<file path="src/rtl/hazard_detect_pkg.sv">
// hazard_detect_pkg
//   Shared definitions for the hazard detection slice: register index width,
//   the hazard FSM state encodings and the LOAD opcode used upstream to
//   derive ex_is_load.
package hazard_detect_pkg;

    // Register file index width (32 architectural registers).
    localparam int REG_ADDR_W = 5;

    // Hazard FSM state encodings (kept as plain constants for compatibility
    // with the existing decode of the debug bus).
    typedef logic [1:0] hz_state_t;
    localparam hz_state_t ST_IDLE   = 2'd0;
    localparam hz_state_t ST_STALL  = 2'd1;
    localparam hz_state_t ST_SHADOW = 2'd2;

    // RV32I LOAD major opcode; the execute stage compares against this to
    // produce ex_is_load.
    localparam logic [6:0] OPC_LOAD = 7'b0000011;

    function automatic int max2(input int a, input int b);
        return (a > b) ? a : b;
    endfunction

endpackage

</file>
<file path="src/rtl/hazard_detect_sat_counter.sv">
// sat_counter
//   Saturating up-counter with synchronous clear, used for debug event
//   counters.
// Ports:
//   clk  in   clock
//   clr  in   synchronous clear (highest priority)
//   inc  in   count enable; ignored once q is all-ones
//   q    out  current count
module sat_counter
    import hazard_detect_pkg::*;
#(
    parameter int W = 16
) (
    input  logic         clk,
    input  logic         clr,
    input  logic         inc,
    output logic [W-1:0] q
);

    // NOTE: sequential state is updated with non-blocking assignments so all
    // flops sample their inputs from the same pre-edge values.
    always_ff @(posedge clk) begin
        if (clr) begin
            q <= '0;
        end else if (inc && (q != '1)) begin
            q <= q + 1'b1;
        end
    end

endmodule

</file>
<file path="src/rtl/hazard_detect.sv">
// hazard_detect
//   Producer side of the pipeline halt interface. Detects taken branches and
//   load-use hazards from the decode/execute fields, issues a one-cycle
//   branch_en pulse or a load_stall request (registered, one cycle after the
//   qualifying inputs), and suppresses new requests during the branch shadow.
// Ports:
//   clk, rst_n         clock, synchronous active-low reset
//   dec_*              decode-stage valid, source registers and usage flags
//   ex_*               execute-stage valid, load flag, destination, taken branch
//   halt_exec          execute stage halted this cycle
//   branch_en          branch flush pulse to the halt controller
//   load_stall         hold fetch/decode and bubble execute
//   busy               FSM not in IDLE
//   branch_cnt         saturating count of branch_en pulses
//   stall_cnt          saturating count of load_stall cycles
module hazard_detect #(
    parameter int REG_ADDR_W        = hazard_detect_pkg::REG_ADDR_W,
    parameter int LOAD_STALL_CYCLES = 1,
    parameter int BRANCH_SHADOW     = 4,
    parameter int CNT_W             = 16
) (
    input  logic                  clk,
    input  logic                  rst_n,
    input  logic                  dec_valid,
    input  logic [REG_ADDR_W-1:0] dec_rs1,
    input  logic [REG_ADDR_W-1:0] dec_rs2,
    input  logic                  dec_use_rs1,
    input  logic                  dec_use_rs2,
    input  logic                  ex_valid,
    input  logic                  ex_is_load,
    input  logic [REG_ADDR_W-1:0] ex_rd,
    input  logic                  ex_branch_taken,
    input  logic                  halt_exec,
    output logic                  branch_en,
    output logic                  load_stall,
    output logic                  busy,
    output logic [CNT_W-1:0]      branch_cnt,
    output logic [CNT_W-1:0]      stall_cnt
);

    import hazard_detect_pkg::*;

    // The down-counter only ever holds (length - 1), so it needs enough bits
    // for max(BRANCH_SHADOW, LOAD_STALL_CYCLES) - 1.
    localparam int CNT_MAX = max2(BRANCH_SHADOW, LOAD_STALL_CYCLES);
    localparam int CW      = (CNT_MAX > 2) ? $clog2(CNT_MAX) : 1;

    localparam logic [CW-1:0] SHADOW_LOAD = CW'(BRANCH_SHADOW - 1);
    localparam logic [CW-1:0] STALL_LOAD  = CW'(LOAD_STALL_CYCLES - 1);

    hz_state_t      state, state_nx;
    logic [CW-1:0]  cnt, cnt_nx;
    logic           branch_nx, stall_nx;
    logic           br_hit, lu_hit;
    logic           rs1_match, rs2_match;

    // x0 is hard-wired to zero, so a load targeting it creates no dependency.
    assign rs1_match = dec_use_rs1 && (dec_rs1 == ex_rd);
    assign rs2_match = dec_use_rs2 && (dec_rs2 == ex_rd);

    assign br_hit = ex_valid && ex_branch_taken && !halt_exec;
    assign lu_hit = dec_valid && ex_valid && ex_is_load && !halt_exec &&
                    (ex_rd != '0) && (rs1_match || rs2_match);

    // NOTE: every combinational output gets a default first so no path leaves
    // it unassigned, which would otherwise infer a latch.
    always_comb begin
        state_nx  = state;
        cnt_nx    = cnt;
        branch_nx = 1'b0;
        stall_nx  = 1'b0;
        case (state)
            ST_IDLE: begin
                // Branch wins over load-use: the flush kills the dependent
                // instruction, so stalling it would be wasted.
                if (br_hit) begin
                    branch_nx = 1'b1;
                    state_nx  = ST_SHADOW;
                    cnt_nx    = SHADOW_LOAD;
                end else if (lu_hit) begin
                    stall_nx = 1'b1;
                    if (STALL_LOAD != '0) begin
                        state_nx = ST_STALL;
                        cnt_nx   = STALL_LOAD;
                    end
                end
            end
            ST_STALL: begin
                if (br_hit) begin
                    branch_nx = 1'b1;
                    state_nx  = ST_SHADOW;
                    cnt_nx    = SHADOW_LOAD;
                end else if (cnt == '0) begin
                    state_nx = ST_IDLE;
                end else begin
                    stall_nx = 1'b1;
                    cnt_nx   = cnt - 1'b1;
                end
            end
            ST_SHADOW: begin
                // Instructions seen here are being flushed; ignore them.
                if (cnt == '0) begin
                    state_nx = ST_IDLE;
                end else begin
                    cnt_nx = cnt - 1'b1;
                end
            end
            default: begin
                state_nx = ST_IDLE;
                cnt_nx   = '0;
            end
        endcase
    end

    always_ff @(posedge clk) begin
        if (!rst_n) begin
            state      <= ST_IDLE;
            cnt        <= '0;
            branch_en  <= 1'b0;
            load_stall <= 1'b0;
        end else begin
            state      <= state_nx;
            cnt        <= cnt_nx;
            branch_en  <= branch_nx;
            load_stall <= stall_nx;
        end
    end

    assign busy = (state != ST_IDLE);

    sat_counter #(.W(CNT_W)) u_branch_cnt (
        .clk (clk),
        .clr (!rst_n),
        .inc (branch_en),
        .q   (branch_cnt)
    );

    sat_counter #(.W(CNT_W)) u_stall_cnt (
        .clk (clk),
        .clr (!rst_n),
        .inc (load_stall),
        .q   (stall_cnt)
    );

endmodule
</file>
<file path="config.mk">
export PLATFORM = asap7
export DESIGN_NAME = hazard_detect
export DESIGN_NICKNAME = d
export VERILOG_FILES = /design/src/rtl/hazard_detect_pkg.sv /design/src/rtl/hazard_detect_sat_counter.sv /design/src/rtl/hazard_detect.sv
export SDC_FILE = /design/constraint.sdc
export NUM_CORES = 1
export LEC_CHECK = 0
export ABC_AREA = 0
export BUFFER_PORTS_ARGS = -buffer_cell BUFx4_ASAP7_75t_R
export CAP_MARGIN = 0
export CORE_AREA = 1 1 9.4 9.6
export CORNER = WC
export DETAILED_ROUTE_END_ITERATION = 12
export DIE_AREA = 0 0 10.4 10.6
export PLACE_DENSITY = 0.79
export SLEW_MARGIN = 10
export SYNTH_ARGS = -nofsm -noshare
export SYNTH_HDL_FRONTEND = slang
export SYNTH_SLANG_ARGS = --single-unit
</file>
<file path="constraint.sdc">
# times in ps, capacitances in fF
create_clock -name clk -period 745 [get_ports clk]
set_clock_uncertainty 10 [all_clocks]
set_input_delay 74.5 -clock clk [delete_from_list [all_inputs] [get_ports clk]]
set_output_delay 74.5 -clock clk [all_outputs]
set_load 1 [all_outputs]
</file>
# == Word-level counts from Yosys, hierarchy flattened ==
# Index checks and enable logic that the tools add are counted.
# totals
reg_bits,38
out_inout_bits,35
wordCells,49
# op_classes
addsub,3
n_eq_ne,7
mux,14
n_reduce_logical,19
# ops
op,n
adder 16 x 1 -> 16 bit (second input constant),2
inequality test 16 bit (second input constant),2
two-way mux 2 bit,6
case mux 2 bit (3 select lines),2
logical AND 1 bit,11
equality test 5 bit,2
two-way mux 1 bit,5
nonzero test 5 bit,1
zero test 2 bit,2
equality test 2 x 1 -> 1 bit (second input constant),1
equality test 2 bit (second input constant),1
inequality test 2 bit (second input constant),1
case mux 1 bit (2 select lines),1
AND reduction 2 bit,1
nonzero test 2 bit,1
OR reduction 2 bit,1
subtractor 2 x 1 -> 2 bit (second input constant),1
zero test 1 bit,1
logical OR 1 bit,1

# == Depth between registers and ports, before layout ==
# Gate-level depths: netlist of the first run.
# depth
ltp_word,8
depth_mapped,7
depth_no_buf,5

# == Cells and area by module ==
# From an unflattened synthesis of the first run, not the netlist that was laid out.
# hier_totals
cells_unflattened,242
hier_area_um2,33.038
# modules_own_cells
mod,n_inst,cells_per_inst,area_per_inst_um2,seq_area_each_um2
sat_counter,2,95,13.137,4.666
hazard_detect,1,52,6.765,1.750

# == Least setup slack after synthesis of the first run ==
# No wires, ideal clock.
# synth_path
kind,register to register
startpoint,reg u_branch_cnt.q[3]
endpoint,reg u_branch_cnt.q[8]
setup_ps,27.6
arrival_time_ps,435.5
required_time_ps,707.4
path_slack_ps,272.0
path_stages_with_launch,7
n_path_buf,1
period_less_slack_ps,473.0
cell_sequence,DFFHQNx1 > OR5x2 > OR4x2 > OAI21x1 > OR2x4 > OA211x2 > BUFx2
# synth_between
elab_chain_len,2
word_cells_on_any_way,3
classes_between,add/sub: 1; eq/ne: 1; reduce/logical: 1
# synth_lines
element,line,source
"start, declared",hazard_detect_sat_counter.sv:17,output logic [W-1:0] q
"start signal, assigned",hazard_detect_sat_counter.sv:26,q <= q + 1'b1;
"parallel branches: the longest is 2 deep, another holds adder 16 x 1 -> 16 bit",n/a,
# Parallel ways; which one is timed is not known.
# A chain may end at the register's enable or synchronous reset.

# == Worst setup path in the final report of the first run ==
# layout_path
startpoint,reg u_branch_cnt.q[3]
endpoint,reg u_branch_cnt.q[11]
# The elaborated chain is that of the path after synthesis.

==> impl_metrics.env, run 1 <==
export IMPL_status="finished clean"
export IMPL_tns_ps=0
export IMPL_synth_distinct_cells=29
export IMPL_async_flop_share_pct=0
export IMPL_cts_tree="built"
export IMPL_tightest_slew_ps=125
export IMPL_post_cts_setup_buffer_count=0
export IMPL_syn_nets=277
export IMPL_m2_length_um=207
export IMPL_drv_slew=0
export IMPL_fmax_ghz=2.08
export IMPL_endpoint_kind="flip-flop"
export IMPL_final_core_util_pct=53.9
export IMPL_total_power_mw=0.0841
export IMPL_synth_main_ff_cell="DFFHQNx1"
export IMPL_routed_wirelength_um=543
export IMPL_startpoint_type="flip-flop"
export IMPL_hold_viol_final=0
export IMPL_rows=31
export IMPL_rsz0062_at_grt="false"
export IMPL_grt_max_degree=35
export IMPL_first_global_vias=2151
export IMPL_clkLatencyLatePin_ps=79
export IMPL_routed_wl_m3_um=252
export IMPL_relSlewSlack_pct=61.0
export IMPL_syn_inst=253
export IMPL_clk_pin_slew_worst_paths_ps=56
export IMPL_dp_slack_ps=271
export IMPL_dr_wl_m4_um=61
export IMPL_die_h_um=10.6
export IMPL_cp_arrival_ps=536
export IMPL_dp_hpwl_um=429
export IMPL_crit_type="reg -> reg"
export IMPL_drv_cap=0
export IMPL_period_share_pct=64.5
export IMPL_grtUsageTotal_pct=6.24
export IMPL_synth_commonest_cells="INVx1, DFFHQNx1, BUFx2"
export IMPL_cp_cell_sequence="OR5x2, OR5x2, OR3x1, XNOR2x2, AND2x2"
export IMPL_crit_buf_inv=0
export IMPL_start_util_pct=44.1
export IMPL_cts_buffers=5
export IMPL_io_pin_count=59
export IMPL_crit_required_ps=800
export IMPL_nNetsFinal=321
export IMPL_power_density_nw_per_um2=2230
export IMPL_grt_pass1_wl_um=911
export IMPL_clk_path_buf_depth=2
export IMPL_vias_per_cell=6.19
export IMPL_vdd_drop_max_v=0.000646
export IMPL_drt_iter0_drc=45
export IMPL_dr_pass1_iters=4
export IMPL_synth_most_common_cell="INVx1"
export IMPL_path_common_cell="OR5x2"
export IMPL_synth_top_area_share_pct=35.9
export IMPL_holdBufCountCts=0
export IMPL_synth_area_sq_um=30.9
export IMPL_power_frac_clock_pct=33.3
export IMPL_core_area_sq_um=70.1
export IMPL_slowest_stage="DFFHQNx1"
export IMPL_p_leak_nw=574
export IMPL_dieArea_sq_um=110
export IMPL_antennaDiodeCount=0
export IMPL_place_gp_congestion=0.543
export IMPL_cts_sinks=38
export IMPL_drive_gt1_share_pct=42.3
export IMPL_cp_max_fo=6
export IMPL_cts_root_buffer="BUFx2"
export IMPL_synth_avg_cell_area_sq_um=0.122
export IMPL_htreeDepth=2
export IMPL_vias=2230
export IMPL_routedWlPerCell_um=1.51
export IMPL_slowest_delay_ps=109
export IMPL_seq_area_frac_synth_pct=35.9
export IMPL_fin_crit_ps=481
export IMPL_io_buffer_count=58
export IMPL_finalSetupViolCount=0
export IMPL_combPwrFrac_pct=9.7
export IMPL_grt_overflow=0
export IMPL_synth_area_leaders="DFFHQNx1, XNOR2x2, INVx1"
export IMPL_die_w_um=10.4
export IMPL_p_int_mw=0.0651
export IMPL_drc=0
export IMPL_fill_cells=380
export IMPL_area_delta_synth_final_pct=22.2
export IMPL_seq_power_share_pct=57.0
export IMPL_cts_resized=0
export IMPL_synth_warning_count=1
export IMPL_hold_class="in -> reg"
export IMPL_switching_power_mw=0.0184
export IMPL_synth_top_area_cell="DFFHQNx1"
export IMPL_ys_ff_latch=38
export IMPL_path_delay_family="simple AND/OR/NAND/NOR gates"
export IMPL_postRouteAntennaNets=0
export IMPL_setup_ws_ps=264
export IMPL_switching_share_pct=21.9
cell usage in the layout, fill, tap and decap left out, drive strengths merged:
cell type and instances:
AO21 7, AO32 1, AND4 5, OA211 13, OA21 4, OR3 14, AO22 1, NOR2 5
OR4 13, AOI21 6, XOR2 2, MAJ 1, NAND2 6, DFFHQN 38, AND3 14, AND5 1
NOR3 3, OR2 11, BUF 66, XNOR2 15, OR5 5, OAI21 13, INV 44, AND2 10
power by group through the flow:
stage	combinational [mW]	sequential [mW]	clock [mW]
2_1_floorplan	0.00488	0.0499	0
3_3_place_gp	0.00806	0.0501	0
3_5_place_dp	0.00819	0.0501	0
4_1_cts	0.00820	0.0480	0.0284
5_1_grt	0.00850	0.0480	0.0299
6_report	0.00813	0.0480	0.0280
per-stage QoR:
step	cell area (sq um)	cells	hold slack (ps)
floorplan	30.9	253	70.2
global placement	37.0	352	72.1
detailed placement	37.0	352	74.2
CTS	37.7	360	49.5
global route	37.7	360	50.3
finish	37.7	360	51.3
worst paths after layout:
kind / start / end / slack [ps] / cells after the start
setup reg to reg: u_branch_cnt.q[3] / u_branch_cnt.q[11] / 264 / 5
hold reg to reg: u_stall_cnt.q[15] / u_stall_cnt.q[15] / 73 / 1
setup / recovery: u_branch_cnt.q[3] / u_branch_cnt.q[11] / 264 / 5
hold / removal: rst_n / u_stall_cnt.q[12] / 51 / 2
area by class of cell:
type / count / area, sq um / share of cell area (%)
tap: 62 / 1.81 / 4.79
clock buffer: 8 / 0.758 / 2.01
sequential: 38 / 11.1 / 29.4
multi-input combinational: 150 / 16.2 / 43.0
timing repair buffer: 58 / 5.92 / 15.7
inverter: 44 / 1.92 / 5.10
layer usage:
layer / GRT usage [%] / part of all wire [%] / vias up
M5: 2.39 / 3.9 / 0
M2: 12.4 / 38 / 1149
M1: - / - / 928
M7: 0 / 0 / -
M6: 0 / 0 / 0
M4: 3.41 / 11 / 29
M3: 12.3 / 46 / 124
worst register-to-register path: cells and delay by family (launching register included):
family,cells,stage delay [ps]
AND/OR/NAND/NOR,4,299
flip-flops,1,109
XOR/XNOR,1,49
state kept, by name (all words and copies together) (netlist names):
signal	flops
branch_en	1
cnt	2
load_stall	1
state	2
u_branch_cnt.q	16
u_stall_cnt.q	16
cell families (layout without fill, tap and decap cells):
logic type	count (synthesis)	in the layout	share of synthesized area, %
adder cells (fa/ha/maj)	1	1	0.425
AO/OA/AOI/OAI	45	45	16.2
XOR/XNOR	17	17	8.83
AND/OR/NAND/NOR	87	87	27.2
flip-flops	38	38	35.9
buffers and inverters	65	110	11.5
(Power assumes the default switching activity.)
==> run 2: changes to the inputs <==
--- a/config.mk
+++ b/config.mk
@@ -12,7 +12,7 @@
 export CORNER = WC
 export DETAILED_ROUTE_END_ITERATION = 12
 export DIE_AREA = 0 0 10.4 10.6
-export PLACE_DENSITY = 0.79
+export PLACE_DENSITY = 0.82
 export SLEW_MARGIN = 10
 export SYNTH_ARGS = -nofsm -noshare
 export SYNTH_HDL_FRONTEND = slang
==> constraint.sdc (replaced) <==
# times in ps, capacitances in fF
create_clock -name clk -period 434 [get_ports clk]
set_clock_uncertainty 10 [all_clocks]
set_input_delay 43.4 -clock clk [delete_from_list [all_inputs] [get_ports clk]]
set_output_delay 43.4 -clock clk [all_outputs]
set_load 1 [all_outputs]
==> run 2 against run 1 <==
  * The flow now finishes with violations (setup timing)
  * Via count rose by 6.0%
  * Die area unchanged
  * First-iteration DRC count up 44%
  * Global-route usage up 0.34 points
  * Register-to-register slack worse by 270 ps
  * Routed wire length increased by 4.1%
  * Sequential cell count is the same
  * Sequential power is 71% higher
  * Clock power grew 70%
  * Hold slack got worse by 31 ps
  * Combinational power is 73% higher
==> impl_metrics.env, run 2 (synthesis results as in run 1) <==
export IMPL_vias_per_cell=6.00
export IMPL_drv_cap=0
export IMPL_nNetsFinal=355
export IMPL_relSlewSlack_pct=62.6
export IMPL_cts_sinks=38
export IMPL_path_common_cell="OR5x2"
export IMPL_cp_arrival_ps=494
export IMPL_area_delta_synth_final_pct=30.5
export IMPL_io_buffer_count=58
export IMPL_grtUsageTotal_pct=6.58
export IMPL_rsz0062_at_grt="true"
export IMPL_fmax_ghz=2.28
export IMPL_die_w_um=10.4
export IMPL_dr_pass1_iters=3
export IMPL_routed_wl_m3_um=279
export IMPL_fin_cells=394
export IMPL_routed_wirelength_um=565
export IMPL_die_h_um=10.6
export IMPL_reg_largest_list="u_branch_cnt.q (16), u_stall_cnt.q (16)"
export IMPL_grt_max_degree=35
export IMPL_slowest_delay_ps=95
export IMPL_multiInputGateArea_sq_um=16.2
export IMPL_worst_path_stages=5
export IMPL_grt_pass1_wl_um=969
export IMPL_fill_cells=360
export IMPL_start_util_pct=44.1
export IMPL_hold_class="in -> reg"
export IMPL_endpoint_kind="flip-flop"
export IMPL_routedWlPerCell_um=1.43
export IMPL_postRouteAntennaNets=0
export IMPL_path_delay_family="simple AND/OR/NAND/NOR gates"
export IMPL_place_gp_congestion=0.523
export IMPL_dp_cells=379
export IMPL_seqCellArea_sq_um=11.1
export IMPL_slowest_stage="OR5x2"
export IMPL_setup_ws_ps=-5.24
export IMPL_m2_length_um=210
export IMPL_cts_tree="built"
export IMPL_period_share_pct=101
export IMPL_violations="setup timing"
export IMPL_crit_type="reg -> reg"
export IMPL_power_density_nw_per_um2=3570
export IMPL_antennaDiodeCount=0
export IMPL_dr_wl_m4_um=56
export IMPL_drive_gt1_share_pct=48.2
export IMPL_cts_root_buffer="BUFx2"
export IMPL_grt_overflow=0
export IMPL_r2r_cells=5
export IMPL_htreeDepth=2
export IMPL_final_cell_mix="BUFx4, INVx1, DFFHQNx1"
export IMPL_drv_slew=0
export IMPL_clk_pin_slew_worst_paths_ps=55
export IMPL_tightest_slew_ps=120
export IMPL_total_power_mw=0.144
export IMPL_drc=0
export IMPL_vias=2363
export IMPL_clkLatencyLatePin_ps=78
export IMPL_dp_hpwl_um=460
export IMPL_rows=31
export IMPL_p_leak_nw=630
export IMPL_cp_cell_sequence="OR5x2, OR5x2, OR3x1, XNOR2x2, AND2x2"
export IMPL_vdd_drop_max_v=0.00145
export IMPL_fin_crit_ps=439
export IMPL_core_area_sq_um=70.1
export IMPL_io_pin_count=59
export IMPL_crit_buf_inv=0
export IMPL_final_common_cell="BUFx4"
export IMPL_clk_path_buf_depth=2
export IMPL_startpoint_type="flip-flop"
export IMPL_first_global_vias=2322
export IMPL_whs_path_depth=3
export IMPL_crit_required_ps=489
export IMPL_drt_iter0_drc=65
export IMPL_status="finished with violations"
export IMPL_cp_max_fo=3
export IMPL_hold_viol_final=0
export IMPL_dieArea_sq_um=110
export IMPL_finalSetupViolCount=2
export IMPL_cts_buffers=5
[run 2: stage by stage]
stage	cell area, sq um	setup TNS [ps]	utilization (%)	setup slack, ps	hold WS, ps
after global routing	40.3	-27.2	57.5	-10.7	18.2
after CTS	40.0	-5.37	57.1	-5.37	19.9
after detailed placement	39.0	-26.8	55.6	-16.0	74.0
after global placement	39.0	-14.7	55.6	-11.4	71.9
after floorplan	30.9	-165	-	-28.8	50.6
final	40.3	-6.12	57.5	-5.24	19.9
[run 2: what timing repair did]
item,in CTS,in global routing
hold buffers,0,0
resized for setup,0,2
setup endpoints to repair,8,10
hold endpoints to repair,0,0
setup buffers,4,3
pin swaps,3,5
[run 2: power by group]
group,leakage (nW),switching (mW),internal (mW)
Sequential,95.6,0.000458,0.0815
Combinational,522,0.00488,0.00870
Clock,11.8,0.0257,0.0217
Total,630,0.0310,0.112
[run 2: tightest hold or removal path, cell delays in order]
cell     delay (ps)
BUFx4            59
OAI21x1          19
AOI21x1          13
[run 2: final timing paths]
kind | start | to | slack [ps]
worst max-delay path | u_branch_cnt.q[0] | u_branch_cnt.q[11] | -5
worst min-delay path | rst_n | u_stall_cnt.q[0] | 20
worst max register to register | u_branch_cnt.q[0] | u_branch_cnt.q[11] | -5
worst min register to register | u_stall_cnt.q[15] | u_stall_cnt.q[15] | 74
[run 2: routing by layer]
metal	GRT usage (%)	part of all wire [%]
M7	0	0
M2	13.3	37
M4	3.01	9.9
M6	0	0
M5	2.08	3.2
M3	13.6	49
[run 2: area by class of cell]
cell class,instances,share of cell area [%]
multi-input combinational,150,40.3
sequential,38,27.5
timing repair buffer,92,21.0
inverter,44,4.78
tap,62,4.49
clock buffer,8,1.88
==> run 3: changes to the inputs <==
--- a/config.mk
+++ b/config.mk
@@ -8,11 +8,12 @@
 export ABC_AREA = 0
 export BUFFER_PORTS_ARGS = -buffer_cell BUFx4_ASAP7_75t_R
 export CAP_MARGIN = 0
-export CORE_AREA = 1 1 9.4 9.6
+export CORE_AREA = 3 3 11.4 11.6
 export CORNER = WC
 export DETAILED_ROUTE_END_ITERATION = 12
-export DIE_AREA = 0 0 10.4 10.6
-export PLACE_DENSITY = 0.82
+export DIE_AREA = 0 0 14.4 14.6
+export GPL_ROUTABILITY_DRIVEN = 1
+export PLACE_DENSITY = 0.79
 export SLEW_MARGIN = 10
 export SYNTH_ARGS = -nofsm -noshare
 export SYNTH_HDL_FRONTEND = slang
==> constraint.sdc (replaced) <==
# times in ps, capacitances in fF
create_clock -name clk -period 482 [get_ports clk]
set_clock_uncertainty 10 [all_clocks]
set_input_delay 48.2 -clock clk [delete_from_list [all_inputs] [get_ports clk]]
set_output_delay 48.2 -clock clk [all_outputs]
set_load 1 [all_outputs]
==> run 3 against run 2 <==
  * Fmax decreased by 5.8%
  * Largest cell class unchanged
  * Sequential power is 10% lower
  * First-iteration DRC count fell by 51%
  * The run now ends clean
==> impl_metrics.env, run 3 (synthesis results as in run 1) <==
export IMPL_grtUsageTotal_pct=3.86
export IMPL_startpoint_type="flip-flop"
export IMPL_clk_path_buf_depth=2
export IMPL_hold_class="in -> reg"
export IMPL_m2_length_um=240
export IMPL_switching_share_pct=22.9
export IMPL_vias_per_cell=6.03
export IMPL_seqCellArea_sq_um=11.1
export IMPL_r2r_slack_ps=16
export IMPL_cts_root_buffer="BUFx2"
export IMPL_die_h_um=14.6
export IMPL_status="finished clean"
export IMPL_drc=0
export IMPL_dieArea_sq_um=210
export IMPL_core_area_sq_um=67.8
export IMPL_p_int_mw=0.0933
export IMPL_cp_arrival_ps=512
export IMPL_fill_cells=359
export IMPL_cts_buffers=5
export IMPL_vdd_drop_max_v=0.00104
export IMPL_cts_sinks=38
export IMPL_start_util_pct=45.5
export IMPL_final_cell_mix="BUFx4, INVx1, DFFHQNx1"
export IMPL_crit_type="reg -> reg"
export IMPL_r2r_cells=5
export IMPL_drv_cap=0
export IMPL_fmax_ghz=2.15
export IMPL_tightest_slew_ps=118
export IMPL_place_gp_congestion=0.547
export IMPL_io_pin_count=59
export IMPL_cts_tree="built"
export IMPL_whs_path_depth=2
export IMPL_multiInputGateArea_sq_um=16.2
export IMPL_period_share_pct=96.7
export IMPL_rows=30
export IMPL_io_buffer_count=58
export IMPL_min_from="rst_n"
export IMPL_timing_rr_end="u_branch_cnt.q[11]"
export IMPL_die_w_um=14.4
export IMPL_fin_crit_ps=466
export IMPL_drt_iter0_drc=32
export IMPL_hold_viol_final=0
export IMPL_switching_power_mw=0.0279
export IMPL_cts_resized=0
export IMPL_vias=2220
export IMPL_clk_pin_slew_worst_paths_ps=55
export IMPL_final_common_cell="BUFx4"
export IMPL_nNetsFinal=331
export IMPL_htreeDepth=2
export IMPL_finalSetupViolCount=0
export IMPL_cp_max_fo=6
export IMPL_power_frac_clock_pct=28.9
export IMPL_routed_wl_m3_um=274
export IMPL_holdBufCountCts=0
export IMPL_routed_wirelength_um=665
export IMPL_grt_pass1_wl_um=1050
export IMPL_dr_pass1_iters=3
export IMPL_p_leak_nw=585
export IMPL_combPwrFrac_pct=10.4
export IMPL_dr_wl_m4_um=120
export IMPL_antennaDiodeCount=0
export IMPL_drv_slew=0
export IMPL_postRouteAntennaNets=0
export IMPL_relSlewSlack_pct=63.3
export IMPL_routedWlPerCell_um=1.81
export IMPL_tns_ps=0
export IMPL_grt_overflow=0
export IMPL_hold_end="u_branch_cnt.q[10]"
export IMPL_r2r_start="u_branch_cnt.q[4]"
export IMPL_reg_largest_list="u_branch_cnt.q (16), u_stall_cnt.q (16)"
export IMPL_grt_max_degree=35
export IMPL_drive_gt1_share_pct=44.2
export IMPL_rsz0062_at_grt="false"
export IMPL_final_core_util_pct=56.4
export IMPL_area_delta_synth_final_pct=23.9
export IMPL_power_density_nw_per_um2=3190
export IMPL_post_cts_setup_buffer_count=0
export IMPL_seq_power_share_pct=60.7
export IMPL_crit_required_ps=528
export IMPL_clkLatencyLatePin_ps=79
export IMPL_endpoint_kind="flip-flop"
export IMPL_first_global_vias=2122
export IMPL_dp_hpwl_um=560
[run 3: cell types whose count changed in the layout (fill, tap and decap cells not counted)]
cell / delta
BUFx10: -1
BUFx2: -18
INVx3: +1
BUFx3: -5
BUFx4f: -1
[run 3: how the worst max path moves through the flow]
stage,start,slack (ps),depth (start not counted),end
after floorplan,u_branch_cnt.q[3],9,6,u_branch_cnt.q[8]
after global placement,u_branch_cnt.q[4],33,5,u_branch_cnt.q[11]
after detailed placement,u_branch_cnt.q[4],29,5,u_branch_cnt.q[11]
after CTS,u_branch_cnt.q[4],17,5,u_branch_cnt.q[11]
after global routing,u_branch_cnt.q[4],7,5,u_branch_cnt.q[11]
final,u_branch_cnt.q[4],16,5,u_branch_cnt.q[11]
[run 3: per-stage QoR]
step	power (mW)	setup slack, ps	instances	hold slack, ps	area [sq um]
2_1_floorplan	0.0844	8.95	253	55.4	30.9
3_3_place_gp	0.0897	32.9	360	72.0	37.6
3_5_place_dp	0.0899	28.9	360	73.0	37.6
4_1_cts	0.122	17.3	368	22.0	38.2
5_1_grt	0.125	7.06	368	19.6	38.2
6_report	0.122	15.9	368	23.8	38.2
[run 3: metal layers]
| metal | part of all wire [%] | global-route usage, % |
|---|---|---|
| M6 | 0 | 0 |
| M5 | 4.4 | 1.49 |
| M2 | 36 | 7.35 |
| M7 | 0 | 0 |
| M4 | 18 | 3.56 |
| M3 | 41 | 6.69 |
[run 3: critical path: stages, from the launching register on]
cell	delay (ps)
DFFHQNx1	90
OR5x2	105
OR5x2	99
OR3x1	62
XNOR2x2	49
AND2x2	28
[run 3: cell type report]
| type | instances | share of cell area, % |
|---|---|---|
| inverters | 44 | 5.03 |
| well taps | 60 | 4.58 |
| flip-flops and latches | 38 | 29.0 |
| clock inverters | 1 | 0.191 |
| repair buffers | 68 | 17.4 |
| clock buffers | 7 | 1.33 |
| multi-input cells | 150 | 42.5 |
[run 3: power groups by stage]
stage / clock [mW] / combinational [mW] / sequential (mW)
after floorplan: 0 / 0.00736 / 0.0770
after global placement: 0 / 0.0126 / 0.0771
after detailed placement: 0 / 0.0127 / 0.0772
after CTS: 0.0359 / 0.0127 / 0.0739
after global routing: 0.0380 / 0.0132 / 0.0740
final: 0.0352 / 0.0126 / 0.0739
